File: src/rtl/gfifo_step_batcher.sv
// Difftest step batcher: accumulates per-cycle step events and emits saturated
// batch counts on a one-cycle step bus until the host verdict halts it for good.
module gfifo_step_batcher #(
    parameter int STEP_WIDTH    = 8,
    parameter int ACC_WIDTH     = 16,
    parameter int BATCH_SIZE    = 64,
    parameter int FLUSH_TIMEOUT = 1000
) (
    input  logic                  clock,
    input  logic                  reset,
    input  logic                  enable,
    input  logic [3:0]            tick,
    input  logic                  flush_req,
    input  logic                  simv_result,
    output logic [STEP_WIDTH-1:0] step,
    output logic [ACC_WIDTH-1:0]  pending,
    output logic                  halted,
    output logic                  overflow
);

    localparam int TIMER_WIDTH = (FLUSH_TIMEOUT > 1) ? $clog2(FLUSH_TIMEOUT + 1) : 1;
    localparam logic [ACC_WIDTH-1:0]   STEP_MAX   = ACC_WIDTH'((64'd1 << STEP_WIDTH) - 64'd1);
    localparam logic [ACC_WIDTH-1:0]   ACC_MAX    = {ACC_WIDTH{1'b1}};
    localparam logic [ACC_WIDTH-1:0]   BATCH      = ACC_WIDTH'(BATCH_SIZE);
    localparam logic [TIMER_WIDTH-1:0] TIMER_LAST = TIMER_WIDTH'(FLUSH_TIMEOUT - 1);

    typedef enum logic [1:0] {
        S_IDLE,
        S_ACCUM,
        S_HALT
    } state_t;

    state_t                 state;
    logic [ACC_WIDTH-1:0]   acc;
    logic [TIMER_WIDTH-1:0] timer;

    logic                 acc_nz;
    logic                 emit;
    logic [ACC_WIDTH-1:0] emit_amt;
    logic [ACC_WIDTH-1:0] base;
    logic [3:0]           add;
    logic [ACC_WIDTH:0]   sum;
    logic                 sum_ovf;
    logic [ACC_WIDTH-1:0] acc_next;

    // Emission is decided from the registered accumulator only; this cycle's
    // tick is folded in after the drain so it is never emitted early.
    always_comb begin
        acc_nz   = (acc != '0);
        emit     = (state != S_HALT) && acc_nz &&
                   ((acc >= BATCH) || (timer == TIMER_LAST) || flush_req);
        emit_amt = (acc > STEP_MAX) ? STEP_MAX : acc;
        base     = emit ? (acc - emit_amt) : acc;
        add      = enable ? tick : 4'd0;
        sum      = {1'b0, base} + (ACC_WIDTH + 1)'(add);
        sum_ovf  = (sum > {1'b0, ACC_MAX});
        acc_next = sum_ovf ? ACC_MAX : sum[ACC_WIDTH-1:0];
    end

    // NOTE: sequential state uses non-blocking assignments so every register
    // samples the pre-edge values and the update order inside the block is moot.
    always_ff @(posedge clock or negedge reset) begin
        if (!reset) begin
            state    <= S_IDLE;
            acc      <= '0;
            timer    <= '0;
            step     <= '0;
            halted   <= 1'b0;
            overflow <= 1'b0;
        end else if (state == S_HALT) begin
            step <= '0;
        end else if (simv_result) begin
            // The verdict beats any emission due on this same edge.
            state  <= S_HALT;
            halted <= 1'b1;
            step   <= '0;
        end else begin
            step <= emit ? emit_amt[STEP_WIDTH-1:0] : '0;
            acc  <= acc_next;
            if (sum_ovf) begin
                overflow <= 1'b1;
            end
            if (emit || !acc_nz) begin
                timer <= '0;
            end else if (enable) begin
                timer <= timer + TIMER_WIDTH'(1);
            end
            state <= (acc_next == '0) ? S_IDLE : S_ACCUM;
        end
    end

    assign pending = acc;

endmodule

File: config.mk
export PLATFORM = ihp-sg13g2
export DESIGN_NAME = gfifo_step_batcher
export DESIGN_NICKNAME = d
export VERILOG_FILES = /design/src/rtl/gfifo_step_batcher.sv
export SDC_FILE = /design/constraint.sdc
export NUM_CORES = 1
export LEC_CHECK = 0
export BUFFER_PORTS_ARGS = -buffer_cell sg13g2_buf_2
export CAP_MARGIN = 5
export CORE_MARGIN = 17
export CORE_UTILIZATION = 30
export CTS_BUF_LIST = sg13g2_buf_4
export CTS_CLUSTER_DIAMETER = 100
export DETAILED_ROUTE_END_ITERATION = 16
export PLACE_DENSITY_LB_ADDON = 0.3
export SYNTH_ARGS = -nofsm -noshare
export SYNTH_HDL_FRONTEND = slang
export SYNTH_SLANG_ARGS = --single-unit
File: constraint.sdc
create_clock -name clock -period 3 [get_ports clock]
set_input_delay 0.45 -clock clock [delete_from_list [all_inputs] [get_ports clock]]
set_output_delay 0.45 -clock clock [all_outputs]
set_load 0.1 [all_outputs]
==> reports/metrics.csv <==
stage,metric,value,unit
timing,Fmax,0.3877,GHz
global_route,vias in the first global route,2541,
yosys,Synth area leaders,"dfrbpq_1 (40%), o21ai_1 (7.4%), a21oi_1 (6.2%), nand2_1 (5.8%), nor2_1 (4.3%)",
yosys,Yosys top cell by area,dfrbpq_1,
die,Initial Utilization,31.60,%
timing,final worst path period share,85.97,%
critical_path,RR Startpoint,pending[10]$_DFFE_PN0P_,
global_route,first-pass GRT wire length,15420,microns
routing,Metal3 wire length,4596,microns
routing,DR vias/cell,6.576,
flow_run,max-cap viol count,0,
timing,clock skew,0.005213,ns
critical_path,WP data required,3.11,ns
routing,vias after detailed routing,2453,
critical_path,crit path DAT,2.69,ns
routing,Top Metal Used,Metal5,
finish,most frequent cells in the layout,"o21ai_1 (37), dfrbpq_1 (37), nand2_1 (36)",
global_route,initial antenna violation count,0,
critical_path,CP Class,reg2reg,
die,io pins,35,
clock_tree,CTS tree,built,
critical_path,critical path depth,10,
pwr,Max VDD drop,4076,uV
clock_tree,CTS sink cnt,37,
yosys,Post-Syn Instances,318,
yosys,Main synth FF type,dfrbpq_1,
routing,final wirelength,9561,microns
critical_path,crit path cell chain,"nor4_2, and2_1, nand3_1, a21o_1, a221oi_1, o21ai_1, a221oi_1, and4_1, o21ai_1, xnor2_1",
place,post-DP HPWL,7643,microns
place,Port Buffer Count,33,
global_route,pin count of the biggest net entering global routing,9,
yosys,Synth cell types,30,
finish,share of layout cells above drive strength 1,12.33,%
yosys,mapped cell area,0.004514,sq mm
pwr,Leakage,592.6,nW
critical_path,crit-path max FO,8,
critical_path,CP max stage delay,0.39,ns
critical_path,worst setup path endpoint,pending[14]$_DFFE_PN0P_,
place,DP Area,0.004881,sq mm
yosys,syn nets,327,
timing,Fin. Hold Viols,0,
global_route,grt total ovfl,0,
finish,fin cells,373,
critical_path,Worst setup EP type,flop,
run_status,status,"finished, final reports clean",
routing,wire per inst,25.63,microns
finish,layout net count,381,
place,DP Worst Slack,0.4844,ns
timing,Hold Slack,0.2903,ns
routing,DRT iter0 DRCs,109,
critical_path,Worst Path Buf+Inv,0,
routing,drt pass-1 iters,4,
yosys,register bit total from synthesis,37,
timing,# setup viols final,0,
timing,unrepaired setup endpoints after global routing,false,
yosys,Ys Warns,1,
clock_tree,clk root buf,buf_4,
finish,design area,0.005028,sq mm
timing,setup_tns,0,ns
finish,fill count,952,
timing,Max Slew Vio Count,0,
timing,relative slew slack,82.31,%
yosys,sequential element share of the synthesized area,40.15,%
clock_tree,Num CTS Buffers,9,
die,# rows,31,
clock_tree,latest clock arrival within the worst-skew pair,0.23,ns
clock_tree,Resize count post-CTS,0,
die,Placeable Area,0.01429,sq mm
finish,Layout area overhead,11.37,%
critical_path,slowest CP cell,a221oi_1,
clock_tree,clk slew on worst S/H paths,0.04,ns
critical_path,r2r setup slk,0.42,ns
routing,DR WL Metal4,311,microns
critical_path,cell family with most CP delay,simple AND/OR/NAND/NOR gates,
timing,max-fanout violation count,0,
routing,Residual DRC,0,
timing,Final min period,2.579,ns
clock_tree,Longest Clk Path Bufs,2,
die,Die Span Y,156.7,microns
clock_tree,CTS H-tree depth,3,
critical_path,RR Endpoint,pending[14]$_DFFE_PN0P_,
routing,post-route antenna net violation count,0,
global_route,gr usage total,5.569,%
die,n_taps,0,
place,placed instance count,361,
critical_path,CP Launch Type,flop,
min_path,hold crit path type,reg2reg,
pwr,pwr/cell area,408.7,mW/mm^2
place,gpl congestion,0.4729,
die,Die X,156.7,microns
finish,ANT cells,0,
timing,Worst Tran Pin Value,0.4434,ns
routing,wl on Metal2,4640,microns
clock_tree,hold_buf cts,0,
critical_path,R2R cell count,10,
timing,Final WS setup,0.4209,ns
yosys,Post-Synthesis Mean Instance Area,14.20,sq um
clock_tree,Setup Buffers After CTS,0,
die,Die ar.,0.02454,sq mm
critical_path,Setup crit start,pending[10]$_DFFE_PN0P_,
yosys,Synth top area share,40.15,%
[logic make-up (layout without fill, tap and decap cells)]
| kind of cell | after synthesis | in the layout | share of synthesized area (%) |
|---|---|---|---|
| mux | 4 | 4 | 1.608 |
| buf+inv | 28 | 83 | 4.100 |
| compound gates | 92 | 92 | 20.74 |
| xor+xnor | 16 | 16 | 5.145 |
| simple gates | 140 | 140 | 28.10 |
| flops | 37 | 37 | 40.15 |
| other cells | 1 | 1 | 0.1608 |
[how the worst min path moves through the flow]
stage | from | endpoint | slack, ns | cells after the start
finish | halted$_DFFE_PN0P_ | halted$_DFFE_PN0P_ | 0.29 | 1
global route | halted$_DFFE_PN0P_ | halted$_DFFE_PN0P_ | 0.31 | 1
CTS | halted$_DFFE_PN0P_ | halted$_DFFE_PN0P_ | 0.30 | 1
detailed placement | halted$_DFFE_PN0P_ | halted$_DFFE_PN0P_ | 0.29 | 1
global placement | halted$_DFFE_PN0P_ | halted$_DFFE_PN0P_ | 0.28 | 1
floorplan | timer[2]$_DFFE_PN0P_ | timer[2]$_DFFE_PN0P_ | 0.27 | 1
[per-stage QoR]
step	utilization [%]	total power, W
2_1_floorplan	-	0.001615
3_3_place_gp	34.16	0.001829
3_5_place_dp	34.16	0.001829
4_1_cts	35.19	0.002063
5_1_grt	35.19	0.002165
6_report	35.19	0.002055
[cells in the mapped netlist (7+ instances only)]
cell      count
dfrbpq_1     37
o21ai_1      37
nand2_1      36
a21oi_1      31
nor2_1       27
inv_1        14
nand3_1      14
buf_1        13
a221oi_1     12
xor2_1        9
a21o_1        8
nand2b_1      8
nor3_1        8
nor2b_1       7
xnor2_1       7
[sequential cells by signal, indices dropped and copies added, names as in the netlist]
signal	flops
halted	1
pending	16
step	8
state	2
timer	10
[where the power goes]
group	internal, W	total (W)	switching (W)
Clock	0.000113	0.000228	0.000115
Combinational	0.000250	0.000914	0.000664
Sequential	0.000819	0.000913	0.0000934
[layout make-up]
type | count | area, sq um | share of cell area (%)
flip-flops and latches | 37 | 1813 | 36.05
tie cells | 1 | 7.258 | 0.1444
multi-input cells | 252 | 2509 | 49.91
inverters | 14 | 76.20 | 1.516
clock buffers | 9 | 130.6 | 2.598
repair buffers | 57 | 475.4 | 9.455
clock inverters | 3 | 16.33 | 0.3248
[layer usage]
metal | vias to the layer above | global-route usage, %
Metal1 | 1276 | -
Metal2 | 1115 | 12.85
Metal3 | 60 | 9.719
Metal4 | 2 | 0
Metal5 | - | 0
Power figures use the tool's default switching activity.
